## config.mk

```make
export PLATFORM = ihp-sg13g2
export DESIGN_NAME = seq_compare_flat
export DESIGN_NICKNAME = d
export VERILOG_FILES = /design/src/rtl/seq_compare_pkg.sv /design/src/rtl/seq_compare_if.sv /design/src/rtl/seq_compare_digit_compare.sv /design/src/rtl/seq_compare.sv /design/src/flat_wrapper.sv
export SDC_FILE = /design/constraint.sdc
export NUM_CORES = 1
export LEC_CHECK = 0
export ABC_AREA = 0
export BUFFER_PORTS_ARGS = -buffer_cell sg13g2_buf_2
export CAP_MARGIN = 20
export CORE_UTILIZATION = 56
export DETAILED_ROUTE_END_ITERATION = 10
export PLACE_DENSITY_LB_ADDON = 0.3
export SETUP_SLACK_MARGIN = 0.1
export SKIP_LAST_GASP = 1
export SYNTH_ARGS = -nofsm -noshare
export SYNTH_HDL_FRONTEND = slang
export SYNTH_HIERARCHICAL = 1
export SYNTH_SLANG_ARGS = --single-unit
```

## constraint.sdc

```tcl
create_clock -name clock -period 2.89 [get_ports clock]
set_clock_uncertainty 0.2 [all_clocks]
set_input_delay 0.1445 -clock clock [delete_from_list [all_inputs] [get_ports clock]]
set_output_delay 0.1445 -clock clock [all_outputs]
set_load 0.005 [all_outputs]
```

## src/rtl/seq_compare_pkg.sv

```systemverilog
// Shared types for the iterative magnitude comparator: FSM encodings and
// the index-counter width helper.
package seq_compare_pkg;

    // 2'd3 is unused; the FSM treats it as illegal and returns to idle.
    typedef enum logic [1:0] {
        S_IDLE = 2'd0,
        S_SCAN = 2'd1,
        S_DONE = 2'd2
    } state_t;

    function automatic int idx_width(input int ndig);
        return (ndig > 1) ? $clog2(ndig) : 1;
    endfunction

endpackage

```

## src/rtl/seq_compare_if.sv

```systemverilog
// Operand/result handshake bundle between a requester and seq_compare.
interface seq_compare_if #(
    parameter int WIDTH = 32
);
    logic             in_valid;
    logic             in_ready;
    logic [WIDTH-1:0] data_A;
    logic [WIDTH-1:0] data_B;
    logic             signed_mode;
    logic             out_valid;
    logic             out_ready;
    logic             lt;
    logic             eq;
    logic             gt;

    modport master (
        output in_valid, data_A, data_B, signed_mode, out_ready,
        input  in_ready, out_valid, lt, eq, gt
    );

    modport slave (
        input  in_valid, data_A, data_B, signed_mode, out_ready,
        output in_ready, out_valid, lt, eq, gt
    );
endinterface

```

## src/rtl/seq_compare_digit_compare.sv

```systemverilog
// Combinational unsigned comparator for one digit, built as a ripple
// generate/propagate chain from LSB to MSB.
module digit_compare #(
    parameter int DIGIT = 4
) (
    input  logic [DIGIT-1:0] a,
    input  logic [DIGIT-1:0] b,
    output logic             lt,
    output logic             eq
);
    logic [DIGIT-1:0] gen;
    logic [DIGIT-1:0] prop;
    logic [DIGIT:0]   chain;

    assign chain[0] = 1'b0;

    // A higher bit decides on its own; only when it matches does the lower verdict pass up.
    for (genvar gi = 0; gi < DIGIT; gi++) begin : g_bit
        assign gen[gi]      = ~a[gi] & b[gi];
        assign prop[gi]     = ~(a[gi] ^ b[gi]);
        assign chain[gi+1]  = gen[gi] | (prop[gi] & chain[gi]);
    end

    assign lt = chain[DIGIT];
    assign eq = &prop;
endmodule

```

## src/rtl/seq_compare.sv

```systemverilog
// Iterative MSB-first magnitude comparator: scans DIGIT bits per cycle and
// stops at the first differing digit; signed mode biases the sign bit.
module seq_compare
    import seq_compare_pkg::*;
#(
    parameter int WIDTH = 32,
    parameter int DIGIT = 4
) (
    input  logic          clock,
    input  logic          reset,
    seq_compare_if.slave  bus
);
    localparam int NDIG = WIDTH / DIGIT;
    localparam int IDXW = idx_width(NDIG);

    if ((WIDTH % DIGIT) != 0) begin : g_bad_digit
        $error("seq_compare: WIDTH must be a multiple of DIGIT");
    end

    localparam logic [WIDTH-1:0] SIGN_MASK = {1'b1, {(WIDTH-1){1'b0}}};
    localparam logic [IDXW-1:0]  IDX_TOP   = IDXW'(NDIG - 1);

    state_t           state_reg;
    state_t           state_next;
    logic [WIDTH-1:0] a_reg;
    logic [WIDTH-1:0] b_reg;
    logic [IDXW-1:0]  idx_reg;
    logic             lt_reg;
    logic             eq_reg;
    logic             gt_reg;

    logic [DIGIT-1:0] dig_a;
    logic [DIGIT-1:0] dig_b;
    logic             dig_lt;
    logic             dig_eq;
    logic             last_digit;

    assign dig_a      = a_reg[int'(idx_reg) * DIGIT +: DIGIT];
    assign dig_b      = b_reg[int'(idx_reg) * DIGIT +: DIGIT];
    assign last_digit = (idx_reg == '0);

    digit_compare #(.DIGIT(DIGIT)) u_digit (
        .a  (dig_a),
        .b  (dig_b),
        .lt (dig_lt),
        .eq (dig_eq)
    );

    always_ff @(posedge clock) begin
        if (!reset) begin
            state_reg <= S_IDLE;
        end else begin
            state_reg <= state_next;
        end
    end

    always_comb begin
        state_next = state_reg;
        case (state_reg)
            S_IDLE: if (bus.in_valid) state_next = S_SCAN;
            S_SCAN: if (!dig_eq || last_digit) state_next = S_DONE;
            S_DONE: if (bus.out_ready) state_next = S_IDLE;
            default: state_next = S_IDLE;
        endcase
    end

    always_comb begin
        bus.in_ready  = reset && (state_reg == S_IDLE);
        bus.out_valid = (state_reg == S_DONE);
        bus.lt        = lt_reg;
        bus.eq        = eq_reg;
        bus.gt        = gt_reg;
    end

    // Flipping both sign bits maps two's-complement order onto unsigned order.
    always_ff @(posedge clock) begin
        if (!reset) begin
            a_reg   <= '0;
            b_reg   <= '0;
            idx_reg <= '0;
            lt_reg  <= 1'b0;
            eq_reg  <= 1'b0;
            gt_reg  <= 1'b0;
        end else begin
            case (state_reg)
                S_IDLE: begin
                    if (bus.in_valid) begin
                        a_reg   <= bus.data_A ^ (bus.signed_mode ? SIGN_MASK : '0);
                        b_reg   <= bus.data_B ^ (bus.signed_mode ? SIGN_MASK : '0);
                        idx_reg <= IDX_TOP;
                    end
                end
                S_SCAN: begin
                    if (!dig_eq) begin
                        lt_reg <= dig_lt;
                        gt_reg <= ~dig_lt;
                    end else if (last_digit) begin
                        eq_reg <= 1'b1;
                    end else begin
                        idx_reg <= idx_reg - 1'b1;
                    end
                end
                S_DONE: begin
                    if (bus.out_ready) begin
                        lt_reg <= 1'b0;
                        eq_reg <= 1'b0;
                        gt_reg <= 1'b0;
                    end
                end
                default: begin
                    lt_reg <= 1'b0;
                    eq_reg <= 1'b0;
                    gt_reg <= 1'b0;
                end
            endcase
        end
    end
endmodule

```

## src/flat_wrapper.sv

```systemverilog
// flat-port wrapper written by rule: the top's interface ports become plain ports
module seq_compare_flat import seq_compare_pkg::*;
#(
    parameter int WIDTH = 32,
    parameter int DIGIT = 4
)
  (clock, reset, bus_in_valid, bus_data_A, bus_data_B, bus_signed_mode, bus_out_ready, bus_in_ready, bus_out_valid, bus_lt, bus_eq, bus_gt);
  seq_compare_if #(.WIDTH(WIDTH)) bus_i ();
  input  logic clock;
  input  logic reset;
  input wire logic [$bits(bus_i.in_valid)-1:0] bus_in_valid;
  input wire logic [$bits(bus_i.data_A)-1:0] bus_data_A;
  input wire logic [$bits(bus_i.data_B)-1:0] bus_data_B;
  input wire logic [$bits(bus_i.signed_mode)-1:0] bus_signed_mode;
  input wire logic [$bits(bus_i.out_ready)-1:0] bus_out_ready;
  output wire logic [$bits(bus_i.in_ready)-1:0] bus_in_ready;
  output wire logic [$bits(bus_i.out_valid)-1:0] bus_out_valid;
  output wire logic [$bits(bus_i.lt)-1:0] bus_lt;
  output wire logic [$bits(bus_i.eq)-1:0] bus_eq;
  output wire logic [$bits(bus_i.gt)-1:0] bus_gt;
  assign bus_i.in_valid = bus_in_valid;
  assign bus_i.data_A = bus_data_A;
  assign bus_i.data_B = bus_data_B;
  assign bus_i.signed_mode = bus_signed_mode;
  assign bus_i.out_ready = bus_out_ready;
  assign bus_in_ready = bus_i.in_ready;
  assign bus_out_valid = bus_i.out_valid;
  assign bus_lt = bus_i.lt;
  assign bus_eq = bus_i.eq;
  assign bus_gt = bus_i.gt;
  seq_compare #(.WIDTH(WIDTH), .DIGIT(DIGIT)) u_core (.clock(clock), .reset(reset), .bus(bus_i));
endmodule
```

; ---- Word-level counts from Yosys, hierarchy flattened
; Index checks and enable logic that the tools add are counted.
[word_totals]
in_bits = 69
out_inout_bits = 5
wordCells = 74
reg_bits = 72
[op_classes]
eq_ne = 9
n_bitwise = 26
n_mux = 17
n_shift = 2
reduce_logical = 12
n_addsub = 1
[op_table]
columns = operator, count
row1 = variable part select 32 x 6 -> 4 bit, 2
row2 = bitwise XOR 32 bit, 2
row3 = two-way mux 32 bit, 1
row4 = AND reduction 4 bit, 3
row5 = inverter 1 bit, 10
row6 = two-way mux 3 bit, 3
row7 = one-hot mux 1 bit (3 select lines), 3
row8 = != test 2 bit (second input constant), 4
row9 = AND 1 bit, 7
row10 = two-way mux 2 bit, 3
row11 = != test 2 x 1 -> 1 bit (second input constant), 3
row12 = one-hot mux 2 bit (3 select lines), 1
row13 = one-hot mux 3 bit (2 select lines), 1
row14 = AND reduction 3 bit, 2
row15 = two-way mux 1 bit, 5
row16 = bitwise XOR 1 bit, 4
row17 = zero test 3 bit, 1
row18 = bitwise OR 1 bit, 3
row19 = subtractor 3 x 1 -> 3 bit (second input constant), 1
row20 = equality test 2 x 1 -> 1 bit (second input constant), 1
row21 = equality test 2 bit (second input constant), 1
row22 = zero test 2 bit, 1
row23 = AND reduction 2 bit, 1
row24 = nonzero test 2 bit, 1
row25 = 3 further kinds, 3

; ---- Longest topological paths before layout
; Gate-level depths: netlist of run 1.
[logic_depth]
word_depth = 12
ltp_mapped = 11
depth_no_buf = 9

; ---- Cells and area by module
; Netlist of run 1, hierarchy kept.
[by_module_without_submodules]
columns = module, area_per_inst_um2, cells_each, instances, seq_area_each_um2
row1 = seq_compare, 6718.6, 365, 1, 3527.2
row2 = digit_compare, 159.7, 15, 1, 0.0

; ---- Worst setup path after synthesis of run 1
; OpenSTA, ideal clock, no wires.
[synth_timing]
path_type = reg2reg
from = register u_core.idx_reg[0]
to = register u_core.lt_reg, in the netlist u_core/bus.lt
synth_period_minus_slack_ps = 2007
path_stages_with_launch = 12
setup_ps = 122
path_buffers = 2
slack_ps = 883
required_time_ps = 2568
t_arrival_ps = 1685
cell_sequence = dfrbpq_1 -> buf_2 -> buf_4 -> mux4_1 -> mux2_1 -> xnor2_1 -> nand3b_1 -> nor4_1 -> nor2b_1 -> o21ai_1 -> a22oi_1 -> nor2_1
[synth_via]
elab_cells_between_ends = 29
cone_classes = 1 x eq/ne / 2 x shift / 2 x mux / 22 x bitwise / 2 x reduce/logical
[synth_rtl]
columns = element, line_no
row1 = start: declaration, seq_compare.sv:27  ; logic [IDXW-1:0] idx_reg;
row2 = start signal: assignment, seq_compare.sv:100  ; idx_reg <= idx_reg - 1'b1;
row3 = variable part select 32 x 6 -> 4 bit, seq_compare.sv:39  ; assign dig_b = b_reg[int'(idx_reg) * DIGIT +: DIGIT];
row4 = net u_core.dig_b[2], seq_compare.sv:33  ; logic [DIGIT-1:0] dig_b;
row5 = bitwise XOR 1 bit, seq_compare_digit_compare.sv:20  ; assign prop[gi] = ~(a[gi] ^ b[gi]);
row6 = inverter 1 bit, seq_compare_digit_compare.sv:20
row7 = AND reduction 4 bit, seq_compare_digit_compare.sv:25  ; assign eq = &prop;
row8 = net u_core.dig_eq, seq_compare.sv:35  ; logic dig_eq;
row9 = != test 2 bit (no line), n/a
row10 = AND reduction 3 bit (no line), n/a
row11 = end signal: assignment, seq_compare.sv:95  ; lt_reg <= dig_lt;
row12 = end: declaration, seq_compare.sv:28  ; logic lt_reg;
; The timed path passes the listed nets, and every way through them passes these cells. The select of a mux whose other input is x is not followed.
; A chain may end at the register's enable or synchronous reset.

; ---- Final worst setup path of run 1
; Ends and elaborated chain as after synthesis.

==> results of run 1 <==
## critical path, stage by stage, from the launching register on
cell and delay [ps]:
dfrbpq_1 340, buf_2 290, mux4_1 280, mux2_1 160
xnor2_1 90, nand3b_1 90, nor4_1 110, buf_1 190
nor2b_1 60, o21ai_1 130, a22oi_1 110, nor2_1 60
## layout make-up
type	instances	area share, %
clock buffer	17	4.07
sequential	72	36.6
clock inverter	8	0.452
inverter	8	0.452
tie	72	5.43
timing repair buffer	188	22.5
multi-input combinational	270	30.4
## power groups by stage
| stage | Clock (W) | Sequential, W | Combinational, W |
|---|---|---|---|
| after floorplan | 0 | 0.00153 | 0.000521 |
| after global placement | 0 | 0.00156 | 0.000581 |
| after detailed placement | 0 | 0.00156 | 0.000598 |
| after CTS | 0.000712 | 0.00155 | 0.000668 |
| after global routing | 0.000752 | 0.00156 | 0.000738 |
| final | 0.000708 | 0.00155 | 0.000683 |
## repair_timing
item	in CTS	in global routing
hold endpoints to repair	71	0
resized for setup	0	0
hold buffers	74	0
setup endpoints to repair	0	0
## path summary, 6_finish.rpt
kind | startpoint | end | slack (ps)
setup / recovery | u_core/idx_reg[0] | u_core/bus.lt | 650
hold / removal | u_core/bus.eq | u_core/bus.eq | 110
setup reg to reg | u_core/idx_reg[0] | u_core/bus.lt | 650
hold reg to reg | u_core/bus.eq | u_core/bus.eq | 110
## metal layers
| metal | part of all wire, % | up-vias |
|---|---|---|
| Metal3 | 39 | 125 |
| Metal2 | 55 | 1606 |
| Metal5 | 0 | - |
| Metal4 | 6.2 | 0 |
| Metal1 | - | 1790 |
## synthesized netlist by cell type, drive strengths merged
cell    count
dfrbpq     72
nand2b     65
a21oi      64
nand2      63
buf        29
mux4       16
nor2       13
mux2        9
inv         8
nor2b       7
o21ai       7
nor3        5
nand3       4
a221oi      3
a22oi       3
xnor2       3
and2        2
or2         2
nand3b      1
nand4       1
nor4        1
tiehi       1
xor2        1
## cells by family after synthesis
group / share of synthesized area, %
flops: 51.3
xor+xnor: 0.844
mux: 11.2
buf+inv: 6.01
other cells: 0.106
simple gates: 20.0
compound gates: 10.5
## per-stage QoR
step	setup slack (ps)	std cells	cell area [µm²]
after detailed placement	683	536	7990
after floorplan	883	451	7390
after CTS	656	635	9630
after global routing	481	635	9630
final	647	635	9630
after global placement	758	536	7990
==> results.json, run 1 <==
{
  "antenna_cells": 0,
  "holdWs_ps": 105,
  "core_mm2": 0.0117,
  "cts_max_level": 4,
  "hold_viol": 0,
  "max_slew_margin_pct": 89.4,
  "crit_fanout": 8,
  "synth_cell_type_count": 28,
  "antenna_left": 0,
  "p_seq_share_pct": 52.8,
  "gp_congestion": 0.508,
  "yosys.area.top_type": "dfrbpq_1",
  "min_path_type": "reg -> reg",
  "nNetsFinal": 698,
  "num-fill-cells": 413,
  "wl_metal2_mm": 8.07,
  "yosys_register_bits": 72,
  "initial_core_util_pct": 58.9,
  "root_buffer": "buf_4",
  "synth.area.top_cells": "dfrbpq_1 (51%), mux4_1 (8.9%), nand2b_1 (8.6%)",
  "metal4_wirelength_um": 911,
  "min_path_cells": 2,
  "syn-instance-count": 380,
  "worstRegToRegCells": 11,
  "tritoncts": "built",
  "cts_sinks": 72,
  "first_pass_iters": 4,
  "worstMarginPinSlew_ps": 265,
  "io_buffers": 73,
  "grt_pass1_vias": 3613,
  "cap_violations": 0,
  "setup-tns-final_ps": 0,
  "dr_wl_metal3_mm": 5.80,
  "required_ps": 2900,
  "setup.worst_path.end_class": "register",
  "status": "finished with violations",
  "grt_use_metal4_pct": 0.476,
  "busiest_layer": "Metal2",
  "p_comb_share_pct": 23.2,
  "regArea_mm2": 0.00353,
  "clk_pin_slew_ps": 30,
  "setup_viol": 0,
  "p_sw_share_pct": 21.2,
  "grt_max_degree": 17,
  "avgSynthCellArea_um2": 18.1,
  "multi_input_area_mm2": 0.00293,
  "finalCriticalPeriod_ps": 2240,
  "critPathKind": "reg -> reg",
  "postCtsSetupRepairBufs": 0,
  "io_pins": 74,
  "max_freq_mhz": 446,
  "cp-start-kind": "register",
  "maxSlewViolCount": 0,
  "final.period_utilization_pct": 77.6,
  "clkLatencyLatePin_ps": 330,
  "gr-usage-metal2_pct": 26.4,
  "rsz0062_at_grt": "no",
  "clockBufferDepth": 2,
  "vias": 3521,
  "antenna_found_initial": 0,
  "die_y_um": 146,
  "vdd_drop_max_v": 0.00305,
  "vias_per_cell": 5.54,
  "detailed_place_hpwl_mm": 10.0,
  "syn2layout_area_growth_pct": 40.0,
  "violations": "fanout limit",
  "die_area_mm2": 0.0213,
  "leakagePower_nw": 211,
  "final_cell_mix": "dlygate4sd3_1 (74), buf_2 (74), dfrbpq_1 (72), tiehi (72), nand2b_1 (65)",
  "p_total_w": 0.00294,
  "layout-drive-gt1-share_pct": 15.0,
  "cts_buffers": 17,
  "taps": 0,
  "internal_power_w": 0.00232,
  "seq_area_frac_synth_pct": 51.3,
  "power_density_mw_per_mm2": 306,
  "switchingPower_w": 0.000624,
  "wl_mm": 14.8,
  "wl_per_cell_um": 23.3,
  "dieWidth_um": 146,
  "fin_util_pct": 82.4,
  "grt_pass1_wl_mm": 23.4,
  "drtIter0Drc": 313,
  "synth_area_mm2": 0.00688,
  "synthDominantCellAreaShare_pct": 51.3,
  "rows": 28,
  "grt.overflow.total": 0,
  "grt_use_metal3_pct": 13.5,
  "grt_usage_pct": 9.67,
  "cp.arrival_ps": 2250,
  "drv_fanout": 1,
  "clkPwrFrac_pct": 24.0,
  "drc": 0,
  "yosysWarnings": 5
}
Note: power is estimated with default switching activity, not from simulation.
==> inputs of run 2 (changes only) <==
--- a/config.mk
+++ b/config.mk
@@ -5,7 +5,7 @@
 export SDC_FILE = /design/constraint.sdc
 export NUM_CORES = 1
 export LEC_CHECK = 0
-export ABC_AREA = 0
+export ABC_AREA = 1
 export BUFFER_PORTS_ARGS = -buffer_cell sg13g2_buf_2
 export CAP_MARGIN = 20
 export CORE_UTILIZATION = 56
==> constraint.sdc (replaced) <==
create_clock -name clock -period 2.1 [get_ports clock]
set_clock_uncertainty 0.2 [all_clocks]
set_input_delay 0.105 -clock clock [delete_from_list [all_inputs] [get_ports clock]]
set_output_delay 0.105 -clock clock [all_outputs]
set_load 0.005 [all_outputs]
==> results.json, run 2 <==
{
  "cp-start-kind": "register",
  "hold_viol": 0,
  "crit_fanout": 8,
  "antenna_cells": 0,
  "gp_congestion": 0.503,
  "grt_pass1_wl_mm": 27.3,
  "clkLatencyLatePin_ps": 340,
  "grt.overflow.total": 0,
  "antenna_left": 0,
  "worstMarginPinSlew_ps": 206,
  "tritoncts": "built",
  "synth_common_cells": "o21ai_1 (95), a21oi_1 (92), inv_1 (74)",
  "first_pass_iters": 5,
  "vdd_drop_max_v": 0.00763,
  "worstRegToRegCells": 15,
  "cts_buffers": 17,
  "antenna_found_initial": 0,
  "finalCriticalPeriod_ps": 1940,
  "grt_pass1_vias": 4157,
  "nNetsFinal": 817,
  "wl_mm": 18.2,
  "rsz0062_at_grt": "no",
  "setup_viol": 0,
  "r2r_slack_ps": 160,
  "final.period_utilization_pct": 92.1,
  "setup.worst_path.end_class": "register",
  "min_path_cells": 2,
  "yosysWarnings": 5,
  "initial_core_util_pct": 59.0,
  "cts_sinks": 72,
  "seq_area_frac_synth_pct": 51.1,
  "synthDominantCellAreaShare_pct": 51.1,
  "drc": 0,
  "io_pins": 74,
  "yosys.area.top_type": "dfrbpq_1",
  "power_density_mw_per_mm2": 377,
  "grt_max_degree": 17,
  "detailed_place_hpwl_mm": 11.1,
  "yosysMostFrequentCell": "o21ai_1",
  "cts_max_level": 4,
  "final_cell_mix": "o21ai_1 (95), a21oi_1 (92), dlygate4sd3_1 (84)",
  "yosys_most_used_dff": "dfrbpq_1",
  "cp.arrival_ps": 1930,
  "critPathKind": "reg -> reg",
  "root_buffer": "buf_4",
  "syn-instance-count": 475,
  "max_freq_mhz": 517,
  "wl_per_cell_um": 24.1,
  "synth_area_mm2": 0.00690,
  "violations": "fanout limit",
  "synth_cell_type_count": 23,
  "synth.area.top_cells": "dfrbpq_1 (51%), o21ai_1 (12%), a21oi_1 (12%)",
  "min_path_type": "reg -> reg",
  "max_slew_margin_pct": 91.8,
  "vias_per_cell": 5.76,
  "grt_usage_pct": 11.3,
  "fin_ws_ps": 165,
  "drv_fanout": 1,
  "syn2layout_area_growth_pct": 44.8,
  "io_buffers": 73,
  "dieWidth_um": 146,
  "layout-drive-gt1-share_pct": 15.6,
  "yosys_register_bits": 72,
  "avgSynthCellArea_um2": 14.5,
  "rows": 28,
  "clk_pin_slew_ps": 30,
  "cap_violations": 0,
  "clockBufferDepth": 2,
  "final_common_cell": "o21ai_1",
  "die_y_um": 146,
  "taps": 0,
  "maxSlewViolCount": 0,
  "required_ps": 2090,
  "core_mm2": 0.0117,
  "setup-tns-final_ps": 0,
  "drtIter0Drc": 515,
  "vias": 4343,
  "leakagePower_nw": 203,
  "die_area_mm2": 0.0213,
  "dp_worst_setup_slack_ps": 142,
  "status": "finished with violations"
}
## run 2: changes by cell type in the layout (fill, tap and decap cells not counted), moves of 10 or more
cell,previous run,this run
o21ai_1,7,95
inv_1,16,81
dlygate4sd3_1,74,84
a21oi_1,64,92
mux4_1,16,0
nand2b_1,65,3
buf_1,40,52
## run 2: cell type report
| cell class | count | area [µm²] |
|---|---|---|
| Multi-Input combinational cell | 290 | 2550 |
| Fill cell | 365 | 1690 |
| Sequential cell | 72 | 3530 |
| Timing Repair Buffer | 215 | 2490 |
| Clock inverter | 8 | 43.5 |
| Clock buffer | 17 | 392 |
| Inverter | 80 | 459 |
| Tie cell | 72 | 523 |
## run 2: worst max-delay path, cell delays in order, from the launching register on
cell      delay (ps)
dfrbpq_2         230
inv_4             60
buf_4            120
a21oi_1          100
o21ai_1           90
nand2_1          100
nand2_1           50
nand2_1           90
a22oi_1          140
nand2_1           80
nor2_2            70
nor2b_2          130
nand2_2          110
nand3_1           60
nand2_1           50
nor2b_1          110
## run 2: through the flow
step / total power, W / instance area (µm²) / cells / util, % / hold WS (ps)
2_1_floorplan: 0.00247 / 7410 / 546 / - / 42.9
3_3_place_gp: 0.00260 / 8080 / 637 / 69.1 / 78.7
3_5_place_dp: 0.00262 / 8080 / 637 / 69.1 / 80.5
4_1_cts: 0.00369 / 9880 / 746 / 84.6 / 91.1
5_1_grt: 0.00390 / 9990 / 754 / 85.5 / 110
6_report: 0.00377 / 9990 / 754 / 85.5 / 93.5
## run 2: final timing paths
path,start,end
max,u_core/idx_reg[2],u_core/idx_reg[0]
min,u_core/b_reg[21],u_core/b_reg[21]
max reg2reg,u_core/idx_reg[2],u_core/idx_reg[0]
min reg2reg,u_core/b_reg[21],u_core/b_reg[21]
## run 2: cells by family (layout without fill, tap and decap cells)
family,count (synthesis),in the layout,share of synthesized area (%)
flops,72,72,51.1
other cells,1,72,0.105
compound gates,191,191,25.2
xor+xnor,2,2,0.421
simple gates,97,97,11.2
buf+inv,112,320,11.9
## run 2: layer usage
layer	vias to the layer above	global-route usage, %	wire, µm
Metal3	249	15.3	6940
Metal2	2008	31.3	9710
Metal5	-	0	43
Metal4	7	0.996	1470
Metal1	2079	-	-
## run 2: power breakdown
part,internal (W),total [W],switching [W]
sequential,0.00203,0.00209,0.0000555
combinational,0.000307,0.000699,0.000392
clock,0.000586,0.000980,0.000394
total,0.00293,0.00377,0.000842
## run 2: timing repair
action | CTS | global route
setup buffers | 0 | 8
resized for setup | 0 | 10
hold buffers | 84 | 0
setup endpoints to repair | 0 | 18
endpoints found under the hold margin | 72 | 0
==> inputs of run 3 (changes only) <==
--- a/config.mk
+++ b/config.mk
@@ -8,7 +8,9 @@
 export ABC_AREA = 1
 export BUFFER_PORTS_ARGS = -buffer_cell sg13g2_buf_2
 export CAP_MARGIN = 20
-export CORE_UTILIZATION = 56
+export CELL_PAD_IN_SITES_DETAIL_PLACEMENT = 2
+export CELL_PAD_IN_SITES_GLOBAL_PLACEMENT = 2
+export CORE_UTILIZATION = 36
 export DETAILED_ROUTE_END_ITERATION = 10
 export PLACE_DENSITY_LB_ADDON = 0.3
 export SETUP_SLACK_MARGIN = 0.1
==> results.json, run 3 (synthesized netlist as in run 2, its figures left out) <==
{
  "root_buffer": "buf_4",
  "grt_pass1_wl_mm": 32.7,
  "grt_max_degree": 17,
  "cp.arrival_ps": 2040,
  "cp-start-kind": "register",
  "crit_end": "u_core/idx_reg[0]",
  "final_cell_mix": "o21ai_1 (95), a21oi_1 (85), buf_2 (80)",
  "min_path_type": "reg -> reg",
  "detailed_place_hpwl_mm": 13.9,
  "rsz0062_at_grt": "yes",
  "instances_no_fill": 760,
  "vias": 4516,
  "drc": 0,
  "violations": "fanout limit",
  "cp_common_cell": "nand2_2",
  "cap_violations": 0,
  "power_density_mw_per_mm2": 391,
  "io_pins": 74,
  "placed_area_mm2": 0.00809,
  "cts_buffers": 17,
  "crit_chain": "nor2_2, inv_2, nor2_2, buf_8, buf_1, nand2_1, nand2_1, nor2_1, nand2_2, inv_2, nand2_2, nand2_2, nand2b_1, nor2_2, nor2b_2, nand2_2, nand3_1, nand2_1, nor2b_1",
  "metal4_wirelength_mm": 1.37,
  "grt_usage_pct": 9.75,
  "final.period_utilization_pct": 96.9,
  "first_pass_iters": 4,
  "maxSlewViolCount": 0,
  "num-fill-cells": 1188,
  "numPlacedInstances": 638,
  "cp_num_buf_inv": 4,
  "rows": 36,
  "max_slew_margin_pct": 91.0,
  "cts_sinks": 72,
  "critPathKind": "reg -> reg",
  "core_mm2": 0.0187,
  "setup.worst_path.end_class": "register",
  "status": "finished with violations",
  "vias_per_cell": 5.94,
  "dp_worst_setup_slack_ps": 46.3,
  "die_area_mm2": 0.0301,
  "finalCriticalPeriod_ps": 2040,
  "dieWidth_um": 173,
  "design_area_mm2": 0.0102,
  "antenna_left": 0,
  "wl_per_cell_um": 33.0,
  "wl_metal2_mm": 14.4,
  "worstMarginPinSlew_ps": 226,
  "worstRegToRegCells": 19,
  "crit_fanout": 5,
  "clkLatencyLatePin_ps": 350,
  "hold_viol": 0,
  "max_freq_mhz": 491,
  "antenna_cells": 0,
  "wl_mm": 25.1,
  "layout-drive-gt1-share_pct": 20.8,
  "crit_path_max_incr_delay_ps": 210,
  "fin_util_pct": 54.3,
  "initial_core_util_pct": 36.8,
  "nNetsFinal": 823,
  "clk_pin_slew_ps": 30,
  "vdd_drop_max_v": 0.00620,
  "dr_wl_metal3_mm": 9.28,
  "clockBufferDepth": 2,
  "timing.rr.start": "u_core/idx_reg[1]",
  "drv_fanout": 1,
  "leakagePower_nw": 597,
  "r2r_end": "u_core/idx_reg[0]",
  "r2r_slack_ps": 60,
  "critPathLaunch": "u_core/idx_reg[1]",
  "required_ps": 2110,
  "grt_pass1_vias": 4430,
  "die_y_um": 173,
  "cp_slowest_cell": "dfrbpq_2",
  "tritoncts": "built",
  "cp.depth": 19,
  "cts_max_level": 4,
  "final_common_cell": "o21ai_1",
  "setup_viol": 0,
  "grt.overflow.total": 0,
  "gp_congestion": 0.507,
  "path_delay_family": "simple AND/OR/NAND/NOR gates",
  "p_total_w": 0.00398,
  "drtIter0Drc": 341,
  "taps": 0,
  "antenna_found_initial": 0,
  "io_buffers": 73,
  "syn2layout_area_growth_pct": 47.6,
  "fin_ws_ps": 64.8
}
-- run 3: changes by cell type in the layout (fill, tap and decap cells not counted), moves of 5 or more --
cell and change:
nand2_2 +13, buf_1 +9, buf_8 +5, a21oi_2 +7, dlygate4sd3_1 -16, a21oi_1 -7
nand2_1 -13
-- run 3: routing by layer --
| layer | global-route usage [%] | share of wire (%) |
|---|---|---|
| Metal2 | 27.1 | 58 |
| Metal3 | 13.3 | 37 |
| Metal4 | 0.269 | 5.5 |
| Metal5 | 0 | 0 |
-- run 3: worst reg2reg max path, stage delays in order, from the launching register on --
cell	delay [ps]
dfrbpq_2	210
nor2_2	130
inv_2	70
nor2_2	80
buf_8	100
buf_1	80
nand2_1	50
nand2_1	50
nor2_1	60
nand2_2	50
inv_2	40
nand2_2	30
nand2_2	60
nand2b_1	100
nor2_2	70
nor2b_2	130
nand2_2	130
nand3_1	80
nand2_1	100
nor2b_1	100
-- run 3: where the power goes --
part           switching (W)  internal [W]
clock network       0.000436      0.000587
logic               0.000498      0.000360
registers          0.0000673       0.00203
-- run 3: worst min-delay path by stage --
stage | from | to | slack (ps) | depth (start not counted)
after CTS | u_core/b_reg[1] | u_core/b_reg[1] | 100 | 2
after global routing | u_core/b_reg[6] | u_core/b_reg[6] | 110 | 2
after detailed placement | u_core/b_reg[1] | u_core/b_reg[1] | 90 | 2
after global placement | u_core/b_reg[18] | u_core/b_reg[18] | 80 | 2
after floorplan | bus_data_B[18] | u_core/b_reg[18] | 40 | 2
final | u_core/b_reg[18] | u_core/b_reg[18] | 90 | 2
-- run 3: what timing repair did --
action / CTS / global route
pin swaps: 1 / 14
setup buffers: 1 / 28
setup endpoints to repair: 3 / 9
gates resized for setup: 3 / 55
hold endpoints to repair: 71 / 1
hold buffers: 67 / 1
-- run 3: cell type report --
cell class,count,area [µm²],share of cell area [%]
flip-flops and latches,72,3530,34.7
multi-input cells,290,2650,26.0
repair buffers,221,2570,25.2
tie cells,72,523,5.13
inverters,80,470,4.62
clock buffers,17,392,3.85
clock inverters,8,43.5,0.428
-- run 3: stage by stage --
step	hold WS, ps	setup TNS (ps)
global placement	80.4	0
floorplan	42.9	0
detailed placement	85.1	0
global route	109	-94.2
finish	94.1	0
CTS	95.5	0
